`src/rtl/im_fmt_pkg.sv`:
```
// Shared definitions for the immediate encoder: format codes, opcodes,
// FSM state encoding and a signed-range helper.
package im_fmt_pkg;

    localparam logic [2:0] FMT_I  = 3'b000;
    localparam logic [2:0] FMT_S  = 3'b001;
    localparam logic [2:0] FMT_B  = 3'b010;
    localparam logic [2:0] FMT_U  = 3'b011;
    localparam logic [2:0] FMT_J  = 3'b100;
    localparam logic [2:0] FMT_LI = 3'b101;

    localparam logic [6:0] OP_IMM = 7'b0010011;
    localparam logic [6:0] OP_LUI = 7'b0110111;

    typedef enum logic {
        S_IDLE = 1'b0,
        S_LO   = 1'b1
    } state_t;

    // True when v is representable as an nbits-wide two's complement value.
    function automatic logic fits_signed(input logic [31:0] v, input logic [5:0] nbits);
        logic signed [31:0] sv;
        logic [31:0]        top;
        sv  = v;
        top = sv >>> (nbits - 6'd1);
        return (top == 32'h0000_0000) || (top == 32'hFFFF_FFFF);
    endfunction

endpackage

```
`src/rtl/im_pack.sv`:
```
// Combinational packer: scatters an immediate into the RV32I I/S/B/U/J
// bit positions of a template word and flags out-of-range immediates.
module im_pack
    import im_fmt_pkg::*;
#(
    parameter int CHECK_RANGE = 1
) (
    input  logic [2:0]  fmt,
    input  logic [31:0] imm,
    input  logic [31:0] tmpl,
    output logic [31:0] inst,
    output logic        range_err
);

    logic w_viol;

    // Field scatter and per-format legality of the immediate.
    always_comb begin
        inst   = tmpl;
        w_viol = 1'b0;
        case (fmt)
            FMT_I: begin
                inst   = {imm[11:0], tmpl[19:0]};
                w_viol = !fits_signed(imm, 6'd12);
            end
            FMT_S: begin
                inst   = {imm[11:5], tmpl[24:12], imm[4:0], tmpl[6:0]};
                w_viol = !fits_signed(imm, 6'd12);
            end
            FMT_B: begin
                inst   = {imm[12], imm[10:5], tmpl[24:12], imm[4:1], imm[11], tmpl[6:0]};
                w_viol = !fits_signed(imm, 6'd13) || imm[0];
            end
            FMT_U: begin
                inst   = {imm[31:12], tmpl[11:0]};
                w_viol = (imm[11:0] != 12'd0);
            end
            FMT_J: begin
                inst   = {imm[20], imm[10:1], imm[11], imm[19:12], tmpl[11:0]};
                w_viol = !fits_signed(imm, 6'd21) || imm[0];
            end
            default: begin
                inst   = tmpl;
                w_viol = 1'b0;
            end
        endcase
    end

    assign range_err = (CHECK_RANGE != 0) && w_viol;

endmodule

```
`src/rtl/im_encoder.sv`:
```
// Immediate encoder: valid/ready wrapper around im_pack with a registered
// output stage and the LUI/ADDI expansion of the LI pseudo-format.
module im_encoder
    import im_fmt_pkg::*;
#(
    parameter int CHECK_RANGE = 1
) (
    input  logic        clk,
    input  logic        rst_n,
    input  logic        in_valid,
    output logic        in_ready,
    input  logic [2:0]  in_fmt,
    input  logic [31:0] in_imm,
    input  logic [31:0] in_tmpl,
    output logic        out_valid,
    input  logic        out_ready,
    output logic [31:0] out_inst,
    output logic        out_err,
    output logic        out_last
);

    state_t      r_state, w_state_nxt;
    logic        r_out_valid, w_out_valid_nxt;
    logic [31:0] r_out_inst, w_out_inst_nxt;
    logic        r_out_err, w_out_err_nxt;
    logic        r_out_last, w_out_last_nxt;
    logic [11:0] r_lo, w_lo_nxt;
    logic [4:0]  r_rd, w_rd_nxt;

    logic        w_accept, w_handoff;
    logic [31:0] w_pack_inst, w_addi_inst, w_lui_inst, w_new_inst;
    logic        w_pack_err, w_addi_err, w_new_err, w_new_last, w_two_beat;
    logic [11:0] w_addi_lo;
    logic [4:0]  w_addi_rs1, w_addi_rd;
    logic [19:0] w_hi;

    assign in_ready  = (r_state == S_IDLE) && (!r_out_valid || out_ready);
    assign w_accept  = in_valid && in_ready;
    assign w_handoff = r_out_valid && out_ready;

    im_pack #(.CHECK_RANGE(CHECK_RANGE)) u_pack (
        .fmt       (in_fmt),
        .imm       (in_imm),
        .tmpl      (in_tmpl),
        .inst      (w_pack_inst),
        .range_err (w_pack_err)
    );

    // ADDI source: the parked low half while splitting, else a fresh rd,x0,lo.
    always_comb begin
        if (r_state == S_LO) begin
            w_addi_lo  = r_lo;
            w_addi_rs1 = r_rd;
            w_addi_rd  = r_rd;
        end else begin
            w_addi_lo  = in_imm[11:0];
            w_addi_rs1 = 5'd0;
            w_addi_rd  = in_tmpl[11:7];
        end
    end

    im_pack #(.CHECK_RANGE(CHECK_RANGE)) u_addi (
        .fmt       (FMT_I),
        .imm       ({{20{w_addi_lo[11]}}, w_addi_lo}),
        .tmpl      ({12'd0, w_addi_rs1, 3'b000, w_addi_rd, OP_IMM}),
        .inst      (w_addi_inst),
        .range_err (w_addi_err)
    );

    // The ADDI sign-extends lo, so the upper part is pre-rounded by imm[11].
    assign w_hi       = in_imm[31:12] + {19'd0, in_imm[11]};
    assign w_lui_inst = {w_hi, in_tmpl[11:7], OP_LUI};

    // First beat of a new request, plus whether a second beat will follow.
    always_comb begin
        w_new_inst = in_tmpl;
        w_new_err  = 1'b0;
        w_new_last = 1'b1;
        w_two_beat = 1'b0;
        case (in_fmt)
            FMT_I, FMT_S, FMT_B, FMT_U, FMT_J: begin
                if (w_pack_err) begin
                    w_new_inst = in_tmpl;
                    w_new_err  = 1'b1;
                end else begin
                    w_new_inst = w_pack_inst;
                    w_new_err  = 1'b0;
                end
            end
            FMT_LI: begin
                if (fits_signed(in_imm, 6'd12)) begin
                    w_new_inst = w_addi_inst;
                    w_new_err  = w_addi_err;
                end else if (in_imm[11:0] == 12'd0) begin
                    w_new_inst = w_lui_inst;
                end else begin
                    w_new_inst = w_lui_inst;
                    w_new_last = 1'b0;
                    w_two_beat = 1'b1;
                end
            end
            default: begin
                w_new_inst = in_tmpl;
                w_new_err  = 1'b1;
            end
        endcase
    end

    // S_LO spans the whole split LI: beat 1 waiting, ADDI parked in r_lo/r_rd.
    always_comb begin
        w_state_nxt     = r_state;
        w_out_valid_nxt = r_out_valid;
        w_out_inst_nxt  = r_out_inst;
        w_out_err_nxt   = r_out_err;
        w_out_last_nxt  = r_out_last;
        w_lo_nxt        = r_lo;
        w_rd_nxt        = r_rd;
        case (r_state)
            S_IDLE: begin
                if (w_accept) begin
                    w_out_valid_nxt = 1'b1;
                    w_out_inst_nxt  = w_new_inst;
                    w_out_err_nxt   = w_new_err;
                    w_out_last_nxt  = w_new_last;
                    if (w_two_beat) begin
                        w_state_nxt = S_LO;
                        w_lo_nxt    = in_imm[11:0];
                        w_rd_nxt    = in_tmpl[11:7];
                    end else begin
                        w_state_nxt = S_IDLE;
                    end
                end else if (w_handoff) begin
                    w_out_valid_nxt = 1'b0;
                end else begin
                    w_out_valid_nxt = r_out_valid;
                end
            end
            S_LO: begin
                if (w_handoff) begin
                    w_state_nxt     = S_IDLE;
                    w_out_valid_nxt = 1'b1;
                    w_out_inst_nxt  = w_addi_inst;
                    w_out_err_nxt   = w_addi_err;
                    w_out_last_nxt  = 1'b1;
                end else begin
                    w_state_nxt = S_LO;
                end
            end
            default: begin
                w_state_nxt     = S_IDLE;
                w_out_valid_nxt = 1'b0;
            end
        endcase
    end

    // State, output register and parked ADDI fields.
    always_ff @(posedge clk or negedge rst_n) begin
        if (!rst_n) begin
            r_state     <= S_IDLE;
            r_out_valid <= 1'b0;
            r_out_inst  <= 32'd0;
            r_out_err   <= 1'b0;
            r_out_last  <= 1'b0;
            r_lo        <= 12'd0;
            r_rd        <= 5'd0;
        end else begin
            r_state     <= w_state_nxt;
            r_out_valid <= w_out_valid_nxt;
            r_out_inst  <= w_out_inst_nxt;
            r_out_err   <= w_out_err_nxt;
            r_out_last  <= w_out_last_nxt;
            r_lo        <= w_lo_nxt;
            r_rd        <= w_rd_nxt;
        end
    end

    assign out_valid = r_out_valid;
    assign out_inst  = r_out_inst;
    assign out_err   = r_out_err;
    assign out_last  = r_out_last;

endmodule

```
`config.mk`:
```
export PLATFORM = ihp-sg13g2
export DESIGN_NAME = im_encoder
export DESIGN_NICKNAME = d
export VERILOG_FILES = /design/src/rtl/im_fmt_pkg.sv /design/src/rtl/im_pack.sv /design/src/rtl/im_encoder.sv
export SDC_FILE = /design/constraint.sdc
export NUM_CORES = 1
export LEC_CHECK = 0
export CORE_MARGIN = 25
export CORE_UTILIZATION = 45
export DETAILED_ROUTE_END_ITERATION = 7
export DONT_BUFFER_PORTS = 1
export HOLD_SLACK_MARGIN = 0.03
export PLACE_DENSITY_LB_ADDON = 0.15
export RECOVER_POWER = 100
export REMOVE_ABC_BUFFERS = 1
export SLEW_MARGIN = 30
export SYNTH_ARGS = -nofsm -noshare
export SYNTH_HDL_FRONTEND = slang
export SYNTH_HIERARCHICAL = 1
export SYNTH_SLANG_ARGS = --single-unit
```
`constraint.sdc`:
```
create_clock -name clk -period 5.2 [get_ports clk]
set_input_delay 0.78 -clock clk [delete_from_list [all_inputs] [get_ports clk]]
set_output_delay 0.78 -clock clk [all_outputs]
set_load 0.02 [all_outputs]
```
==> results of run 1 <==
[worst min path at each step]
| stage | endpoint | from | slack, ns |
|---|---|---|---|
| final | r_rd[4]$_DFFE_PN0P_ | r_rd[4]$_DFFE_PN0P_ | 0.32 |
| after global routing | r_lo[1]$_DFFE_PN0P_ | r_lo[1]$_DFFE_PN0P_ | 0.33 |
| after CTS | r_rd[2]$_DFFE_PN0P_ | r_rd[2]$_DFFE_PN0P_ | 0.32 |
| after detailed placement | r_lo[11]$_DFFE_PN0P_ | r_lo[11]$_DFFE_PN0P_ | 0.31 |
| after global placement | r_rd[2]$_DFFE_PN0P_ | r_rd[2]$_DFFE_PN0P_ | 0.31 |
| after floorplan | r_rd[0]$_DFFE_PN0P_ | r_rd[0]$_DFFE_PN0P_ | 0.30 |
[layout make-up]
cell class	count	share of cell area, %
clock inverters	3	0.163
repair buffers	51	3.68
clock buffers	9	2.11
multi-input cells	593	63.9
inverters	27	1.46
tie cells	39	2.82
flip-flops and latches	53	25.8
[per-layer routing]
metal	wire, um	part of all wire [%]	vias to the layer above
Metal5	27	0.099	-
Metal1	-	-	2792
Metal2	13300	49	2684
Metal4	1220	4.5	4
Metal3	12700	47	220
[where the power goes]
part | switching, mW | internal [mW]
registers | 0.115 | 0.725
clock network | 0.113 | 0.130
logic | 0.173 | 0.138
[state kept, by name (all words and copies together), names as in the netlist]
signal and count:
out_err 1, out_inst 32, out_last 1, out_valid 1
r_lo 12, r_rd 5, r_state 1
[synthesized netlist by cell type]
cell type,number
tielo,1
mux2_1,66
nor4_1,19
and4_1,3
nor2b_1,23
nand2_1,74
nand3_1,31
tiehi,1
and3_1,1
nor4_2,7
nor2_1,28
buf_2,11
or4_1,1
xor2_1,5
nand2b_1,17
a21oi_1,55
and2_1,12
buf_4,3
mux2_2,2
a221oi_1,29
nor2b_2,2
xnor2_1,15
nor3_1,15
nand3b_1,2
buf_8,3
o21ai_1,86
a21o_1,15
a22oi_1,51
nor2_2,1
inv_1,27
buf_1,68
or3_1,1
nand4_1,20
or2_1,10
nor3_2,2
dfrbpq_1,53
[cells by family after synthesis]
group           share of synthesized area (%)
flops                                    26.2
xor+xnor                                 2.93
buf+inv                                  8.62
compound gates                           24.7
mux                                      12.5
other cells                             0.146
simple gates                             25.0
[worst max-delay path, delay by kind of cell]
family                 cells  cell delay [ns]
muxes                      1             0.21
AOI/OAI and AO/OA          1             0.52
and+or+nand+nor            3             1.16
buffers and inverters      2             0.49
[metrics by stage]
step | util, % | hold slack, ns | instance area (um2) | power [mW] | setup WS, ns
CTS | 47.4 | 0.320 | 10100 | 1.40 | 2.46
floorplan | - | 0.298 | 9470 | 1.05 | 2.41
global route | 47.3 | 0.332 | 10000 | 1.47 | 1.91
finish | 47.3 | 0.321 | 10000 | 1.39 | 2.10
detailed placement | 46.4 | 0.310 | 9840 | 1.15 | 2.27
global placement | 46.4 | 0.308 | 9840 | 1.15 | 2.35
==> impl_metrics.csv, run 1 <==
group,metric,value,unit
run_status,run_status,"finished clean",
worst_setup_path,reg2regPathDepth,7,
timing,finClkSkew,0.00993,ns
placement,dp_cells,763,
timing,drv_fanout,0,
synth,synth_top_area_cell,"dfrbpq_1",
worst_setup_path,worstPathRequired,5.26,ns
worst_setup_path,r2r-end,"r_rd[3]$_DFFE_PN0P_",
grt,grt.total_usage,9.09,%
synth,avgSynthCellArea,13.0,um2
final_layout,instances_no_fill,775,
synth,ys_warn_count,5,
floorplanning,tap_cells,0,
timing,max_freq,323,MHz
synth,syn_area,9910,um2
drt,drt_iter0_markers,455,
grt,grt_use_metal3,15.1,%
synth,synth_cell_types,36,
timing,fin_crit,3.10,ns
floorplanning,die_x,198,um
clock_network,postCtsHoldBufs,0,
clock_network,cts_setup_buffers,0,
worst_setup_path,cp-end-kind,"flip-flop",
timing,setup_tns,0,ns
timing,finalCritPeriodShare,59.6,%
clock_network,clockBufferDepth,2,
grt,grtUsagemetal2,21.8,%
grt,grtUsagemetal4,0.169,%
worst_setup_path,r2r_setup_slack,2.94,ns
worst_setup_path,critPathMaxStageDelay,0.57,ns
floorplanning,io_pins,107,
grt,grt_overflow_total,0,
worst_setup_path,cp-endpoint,"r_rd[3]$_DFFE_PN0P_",
timing,worst_pin_slew,0.597,ns
drt,avgViaCountPerCell,7.35,
worst_setup_path,crit_arrival,3.16,ns
worst_setup_path,start_kind,"input port",
drt,firstDrtPassIters,5,
final_layout,drive_gt1_share,2.58,%
worst_setup_path,reg2reg_from,"out_valid$_DFFE_PN0P_",
grt,gr-max-usage-layer,"Metal2",
pwr,power_density,139,nW/um2
clock_network,cts_buffers,9,
final_layout,mostFrequentLayoutCell,"o21ai_1",
final_layout,fillers,1289,
worst_setup_path,cpMostUsedCell,"buf_1",
final_layout,syn2layout_area_growth,1.35,%
flow_run,maxCapViolCount,0,
floorplanning,initial_core_util,46.7,%
placement,io_buffers,0,
drt,ant_nets,0,
synth,synth_cells,760,
placement,routabilityCongestion,0.549,
floorplanning,core,21200,um2
min_path,hold_path_class,"flip-flop to flip-flop",
final_layout,layout_common_cells,"o21ai_1, nand2_1, mux2_1",
clock_network,cts_sinks,53,
clock_network,cts_root_buf,"buf_8",
clock_network,cts_tree,"done",
drt,post_drt_wl_per_cell,35.1,um
worst_setup_path,worstSetupPathType,"input port to flip-flop",
final_layout,multi_input_area,6420,um2
worst_setup_path,crit_chain,"nand4_1 -> nor4_1 -> a22oi_1 -> nand3_1 -> buf_1 -> buf_1 -> mux2_1",
min_path,hold_depth,1,
timing,relSlewSlack,76.2,%
grt,grt_pass1_vias,5516,
synth,synth_seq_cells,53,
drt,wirelength,27200,um
timing,slew_violations,0,
floorplanning,rows,38,
final_layout,nets,845,
floorplanning,die_area,39400,um2
pwr,leakagePower,737,nW
worst_setup_path,slowest_stage,"nor4_1",
worst_setup_path,crit_fanout,8,
synth,synthTopCellsByArea,"dfrbpq_1, mux2_1, o21ai_1",
final_layout,ff_latch_area,2600,um2
drt,drc_errors,0,
floorplanning,die_height,198,um
grt,grt_pass1_wl,40500,um
synth,ys_seq_area_share,26.2,%
placement,dp_hpwl,21200,um
worst_setup_path,cp-startpoint,"in_imm[14]",
synth,synth_top_area_share,26.2,%
final_layout,diodes,0,
drt,num_vias,5700,
clock_network,clk_latency,0.19,ns
timing,rsz0062_at_grt,"false",
timing,final_hold_viol_count,0,
clock_network,cts_resized,0,
timing,setup_viol,0,
clock_network,htree_levels,3,
grt,grt_max_degree,54,
grt,antenna_found_initial,0,
clock_network,clkTransAtPathRegs,0.03,ns
pwr,ir_worst_vdd,1.40,mV
Note: power is estimated with default switching activity, not from simulation.
==> run 2: changes to the inputs <==
==> constraint.sdc (replaced) <==
create_clock -name clk -period 2.53 [get_ports clk]
set_input_delay 0.3795 -clock clk [delete_from_list [all_inputs] [get_ports clk]]
set_output_delay 0.3795 -clock clk [all_outputs]
set_load 0.02 [all_outputs]
==> run 2 against run 1 <==
- count of clock-buffer cells in the layout did not move
- power rose by 110%
- largest power group unchanged
- global-route usage rose by 0.12 points
- hold slack got worse by 0.026 ns
- first-iteration DRC count rose by 22%
- sequential share of layout area fell by 0.30 points
==> impl_metrics.csv, run 2 (synthesis results as in run 1) <==
group,metric,value,unit
run_status,run_status,"finished clean",
clock_network,clkTransAtPathRegs,0.04,ns
worst_setup_path,crit_fanout,7,
final_layout,diodes,0,
timing,rsz0062_at_grt,"false",
clock_network,cts_buffers,9,
clock_network,cts_tree,"done",
drt,ant_nets,0,
placement,dp_hpwl,21800,um
floorplanning,core,21200,um2
drt,wl_metal4,1690,um
pwr,ir_worst_vdd,5.34,mV
worst_setup_path,slowest_stage,"nor2b_1",
grt,grt_overflow_total,0,
clock_network,cts_root_buf,"buf_8",
pwr,combPwrFrac,22.6,%
worst_setup_path,worstSetupPathType,"input port to flip-flop",
timing,slew_violations,0,
pwr,power_density,282,nW/um2
timing,setup_viol,0,
final_layout,mostFrequentLayoutCell,"o21ai_1",
drt,drc_errors,0,
final_layout,layout_common_cells,"o21ai_1, nand2_1, mux2_1",
clock_network,cts_setup_buffers,0,
drt,drt_iter0_markers,555,
timing,max_freq,460,MHz
final_layout,stdcell_area,10200,um2
timing,relSlewSlack,80.0,%
drt,avgViaCountPerCell,7.51,
worst_setup_path,worstPathRequired,2.58,ns
worst_setup_path,cpMostUsedCell,"o21ai_1",
grt,grt_pass1_wl,41400,um
final_layout,drive_gt1_share,2.79,%
worst_setup_path,critPathMaxStageDelay,0.28,ns
floorplanning,die_height,198,um
timing,finClkSkew,0.00687,ns
grt,antenna_found_initial,0,
drt,wl_metal3,12900,um
floorplanning,initial_core_util,46.7,%
timing,drv_fanout,0,
floorplanning,die_area,39400,um2
worst_setup_path,start_kind,"input port",
pwr,swShare,28.7,%
worst_setup_path,crit_arrival,2.23,ns
drt,wirelength,27600,um
clock_network,cts_sinks,53,
grt,grt.total_usage,9.22,%
placement,dp_cells,777,
clock_network,cts_resized,0,
grt,grt_pass1_vias,5522,
floorplanning,rows,38,
timing,setup_tns,0,ns
final_layout,largest_reg_flops,32,
pwr,power.share.sequential,60.0,%
clock_network,postCtsHoldBufs,0,
placement,io_buffers,0,
timing,fin_ws,0.358,ns
drt,wl_metal2,13000,um
pwr,switchingPower,0.822,mW
placement,dpl_cell_area,9960,um2
placement,routabilityCongestion,0.553,
pwr,p_int,2.04,mW
timing,finalCritPeriodShare,85.9,%
floorplanning,io_pins,107,
final_layout,nets,859,
drt,post_drt_wl_per_cell,35.0,um
timing,fin_crit,2.17,ns
pwr,leakagePower,721,nW
clock_network,clockBufferDepth,2,
final_layout,instances_no_fill,789,
clock_network,clk_latency,0.18,ns
final_layout,fin_util,47.9,%
worst_setup_path,cp-end-kind,"flip-flop",
pwr,power_frac_clock,17.3,%
floorplanning,die_x,198,um
placement,dp_slack,0.348,ns
min_path,hold_path_class,"input port to asynchronous set/reset pin",
timing,final_hold_viol_count,0,
flow_run,maxCapViolCount,0,
worst_setup_path,crit_chain,"nor4_1 -> nand3_1 -> nor2b_1 -> o21ai_1 -> a21oi_1 -> a21o_1 -> nor2b_1 -> buf_1 -> buf_1 -> a221oi_1 -> o21ai_1 -> o21ai_1 -> o21ai_1",
clock_network,htree_levels,3,
timing,worst_pin_slew,0.500,ns
grt,grt_max_degree,54,
floorplanning,tap_cells,0,
drt,firstDrtPassIters,5,
final_layout,syn2layout_area_growth,2.53,%
drt,num_vias,5926,
[run 2: cell count changes in the layout (fill, tap and decap cells not counted), sizes merged]
| cell | before | now |
|---|---|---|
| buf | 60 | 74 |
[run 2: final timing paths]
path                       slack, ns  cells past startpoint                        to                  start
max                             0.36                     13  out_inst[14]$_DFFE_PN0P_             in_imm[28]
min                             0.30                      0  out_inst[31]$_DFFE_PN0P_                  rst_n
max reg2reg                     0.63                      6       r_lo[4]$_DFFE_PN0P_  out_valid$_DFFE_PN0P_
min reg2reg                     0.32                      1       r_rd[0]$_DFFE_PN0P_    r_rd[0]$_DFFE_PN0P_
max in group asynchronous       2.15                      0  out_inst[27]$_DFFE_PN0P_                  rst_n
min in group clk                0.32                      1       r_rd[0]$_DFFE_PN0P_    r_rd[0]$_DFFE_PN0P_
[run 2: cell type report]
type / instances / area [um2]
Clock inverter: 3 / 16.3
Inverter: 27 / 147
Tie cell: 39 / 283
Fill cell: 1331 / 11100
Multi-Input combinational cell: 593 / 6440
Timing Repair Buffer: 65 / 472
Sequential cell: 53 / 2600
Clock buffer: 9 / 212
[run 2: critical path: cells and delay by family]
family          cells  cell delay [ns]
simple gates        4             0.77
buf+inv             2             0.38
compound gates      7             0.71
[run 2: routing by layer]
layer | GRT usage (%) | share of wire, % | vias up
Metal1 | - | - | 2821
Metal2 | 22.0 | 47 | 2825
Metal3 | 15.2 | 47 | 273
Metal4 | 0.315 | 6.1 | 7
Metal5 | 0 | 0.090 | -
[run 2: metrics by stage]
stage	hold slack [ns]	total power [mW]
2_1_floorplan	0.298	2.15
3_3_place_gp	0.309	2.36
3_5_place_dp	0.309	2.38
4_1_cts	0.313	2.88
5_1_grt	0.288	3.01
6_report	0.295	2.87
[run 2: power by group through the flow]
stage               Sequential (mW)  Clock [mW]  Combinational (mW)
floorplan                      1.68           0               0.477
global route                   1.76       0.537               0.717
global placement               1.74           0               0.621
CTS                            1.74       0.505               0.634
detailed placement             1.75           0               0.630
finish                         1.72       0.497               0.648
==> run 3: changes to the inputs <==
--- a/config.mk
+++ b/config.mk
@@ -5,6 +5,7 @@
 export SDC_FILE = /design/constraint.sdc
 export NUM_CORES = 1
 export LEC_CHECK = 0
+export CORE_ASPECT_RATIO = 0.75
 export CORE_MARGIN = 25
 export CORE_UTILIZATION = 45
 export DETAILED_ROUTE_END_ITERATION = 7
==> run 3 against run 2 <==
- routed wire length up 2.1%
- critical path depth fell by 7
- final area fell by 0.18%
- clock power increased by 2%
- count of clock-buffer cells in the layout unchanged
- hold slack better by 0.0020 ns
- setup slack improved by 0.040 ns
- flip-flop and latch count unchanged
- largest power group unchanged
- cell count down 0.13%
- power increased by 0.98%
- register-to-register slack lost 0.09 ns
- highest routed layer unchanged
- sequential power barely moved
==> impl_metrics.csv, run 3 (synthesis results as in run 1) <==
group,metric,value,unit
grt,grt_pass1_vias,5695,
placement,dpl_cell_area,9980,um2
timing,drv_fanout,0,
clock_network,cts_setup_buffers,0,
pwr,power_frac_clock,17.5,%
timing,fin_crit,2.13,ns
floorplanning,initial_core_util,46.5,%
floorplanning,core,21300,um2
clock_network,postCtsHoldBufs,0,
floorplanning,die_height,179,um
grt,grt_overflow_total,0,
final_layout,multi_input_area,6420,um2
grt,antenna_found_initial,0,
drt,post_drt_wl_per_cell,35.8,um
timing,slew_violations,0,
pwr,combPwrFrac,22.7,%
grt,grt_use_metal3,16.9,%
floorplanning,io_pins,107,
final_layout,ff_latch_area,2600,um2
timing,setup_tns,0,ns
timing,rsz0062_at_grt,"false",
timing,finClkSkew,0.00487,ns
worst_setup_path,worstSetupPathType,"input port to flip-flop",
pwr,p_int,2.04,mW
pwr,swShare,29.3,%
final_layout,drive_gt1_share,3.05,%
clock_network,clk_latency,0.18,ns
flow_run,maxCapViolCount,0,
clock_network,clkTransAtPathRegs,0.04,ns
floorplanning,rows,33,
pwr,ir_worst_vdd,6.66,mV
timing,worst_pin_slew,0.528,ns
worst_setup_path,crit_chain,"nand4_1 -> nor4_1 -> a22oi_1 -> nand3_1 -> buf_1 -> mux2_1",
timing,finalCritPeriodShare,84.3,%
worst_setup_path,critPathMaxStageDelay,0.38,ns
floorplanning,die_area,39500,um2
pwr,switchingPower,0.849,mW
worst_setup_path,worstPathRequired,2.59,ns
worst_setup_path,crit_arrival,2.19,ns
final_layout,diodes,0,
placement,dp_hpwl,22300,um
clock_network,cts_tree,"done",
placement,routabilityCongestion,0.532,
drt,num_vias,5858,
run_status,run_status,"finished clean",
clock_network,cts_buffers,9,
timing,final_hold_viol_count,0,
drt,avgViaCountPerCell,7.43,
worst_setup_path,slowest_stage,"a22oi_1",
grt,grt_pass1_wl,41900,um
min_path,hold_path_class,"input port to asynchronous set/reset pin",
floorplanning,die_x,221,um
worst_setup_path,cp-end-kind,"flip-flop",
final_layout,largest_reg_flops,32,
floorplanning,tap_cells,0,
drt,ant_nets,0,
timing,setup_viol,0,
grt,grtUsagemetal2,21.3,%
final_layout,syn2layout_area_growth,2.34,%
placement,io_buffers,0,
worst_setup_path,crit_fanout,8,
final_layout,nets,858,
drt,drt_iter0_markers,440,
grt,grt_max_degree,54,
grt,grt.total_usage,9.43,%
final_layout,stdcell_area,10100,um2
grt,grtUsagemetal4,0,%
drt,drc_errors,0,
drt,wirelength,28200,um
clock_network,htree_levels,3,
timing,relSlewSlack,78.9,%
clock_network,clockBufferDepth,2,
clock_network,cts_root_buf,"buf_8",
final_layout,fillers,1346,
grt,gr-max-usage-layer,"Metal2",
clock_network,cts_sinks,53,
worst_setup_path,start_kind,"input port",
final_layout,mostFrequentLayoutCell,"o21ai_1",
pwr,power.share.sequential,59.7,%
pwr,power_density,285,nW/um2
pwr,leakagePower,726,nW
timing,max_freq,469,MHz
final_layout,layout_common_cells,"o21ai_1, nand2_1, mux2_1",
clock_network,cts_resized,0,
drt,firstDrtPassIters,5,
-- run 3: power by group through the flow --
stage	Clock, mW	Sequential (mW)	Combinational (mW)
floorplan	0	1.68	0.477
global placement	0	1.75	0.623
detailed placement	0	1.75	0.634
CTS	0.513	1.74	0.640
global route	0.545	1.76	0.730
finish	0.507	1.73	0.658
-- run 3: critical path: cells and delay by family --
family | cells | cell delay (ns)
AOI/OAI and AO/OA | 1 | 0.38
buffers and inverters | 1 | 0.28
muxes | 1 | 0.21
and+or+nand+nor | 3 | 0.94
-- run 3: routing by layer --
metal | vias up | wire [um]
Metal5 | - | 2
Metal2 | 2768 | 12800
Metal3 | 275 | 14000
Metal1 | 2813 | -
Metal4 | 2 | 1420
-- run 3: cell type report --
| class | count | share of cell area [%] |
|---|---|---|
| Multi-Input combinational cell | 593 | 63.3 |
| Clock inverter | 3 | 0.161 |
| Sequential cell | 53 | 25.6 |
| Clock buffer | 9 | 2.09 |
| Tie cell | 39 | 2.79 |
| Inverter | 27 | 1.45 |
| Timing Repair Buffer | 64 | 4.65 |
-- run 3: per-stage QoR --
| stage | util, % | power [mW] | worst slack [ns] | cells | hold slack, ns |
|---|---|---|---|---|---|
| after floorplan | - | 2.15 | 0.0160 | 712 | 0.298 |
| after detailed placement | 46.8 | 2.39 | 0.425 | 776 | 0.312 |
| after global routing | 47.6 | 3.04 | 0.312 | 788 | 0.296 |
| after CTS | 47.9 | 2.90 | 0.539 | 788 | 0.313 |
| final | 47.6 | 2.89 | 0.398 | 788 | 0.297 |
| after global placement | 46.8 | 2.37 | 0.454 | 776 | 0.310 |
-- run 3: path summary, 6_finish.rpt --
kind	slack (ns)	cells past startpoint	from	end
min	0.30	0	rst_n	out_inst[14]$_DFFE_PN0P_
max in group asynchronous	2.19	0	rst_n	r_rd[3]$_DFFE_PN0P_
max reg2reg	0.54	11	r_state$_DFF_PN0_	out_inst[29]$_DFFE_PN0P_
max	0.40	6	in_imm[14]	r_lo[2]$_DFFE_PN0P_
min in group clk	0.32	1	r_rd[4]$_DFFE_PN0P_	r_rd[4]$_DFFE_PN0P_
min reg2reg	0.32	1	r_rd[4]$_DFFE_PN0P_	r_rd[4]$_DFFE_PN0P_
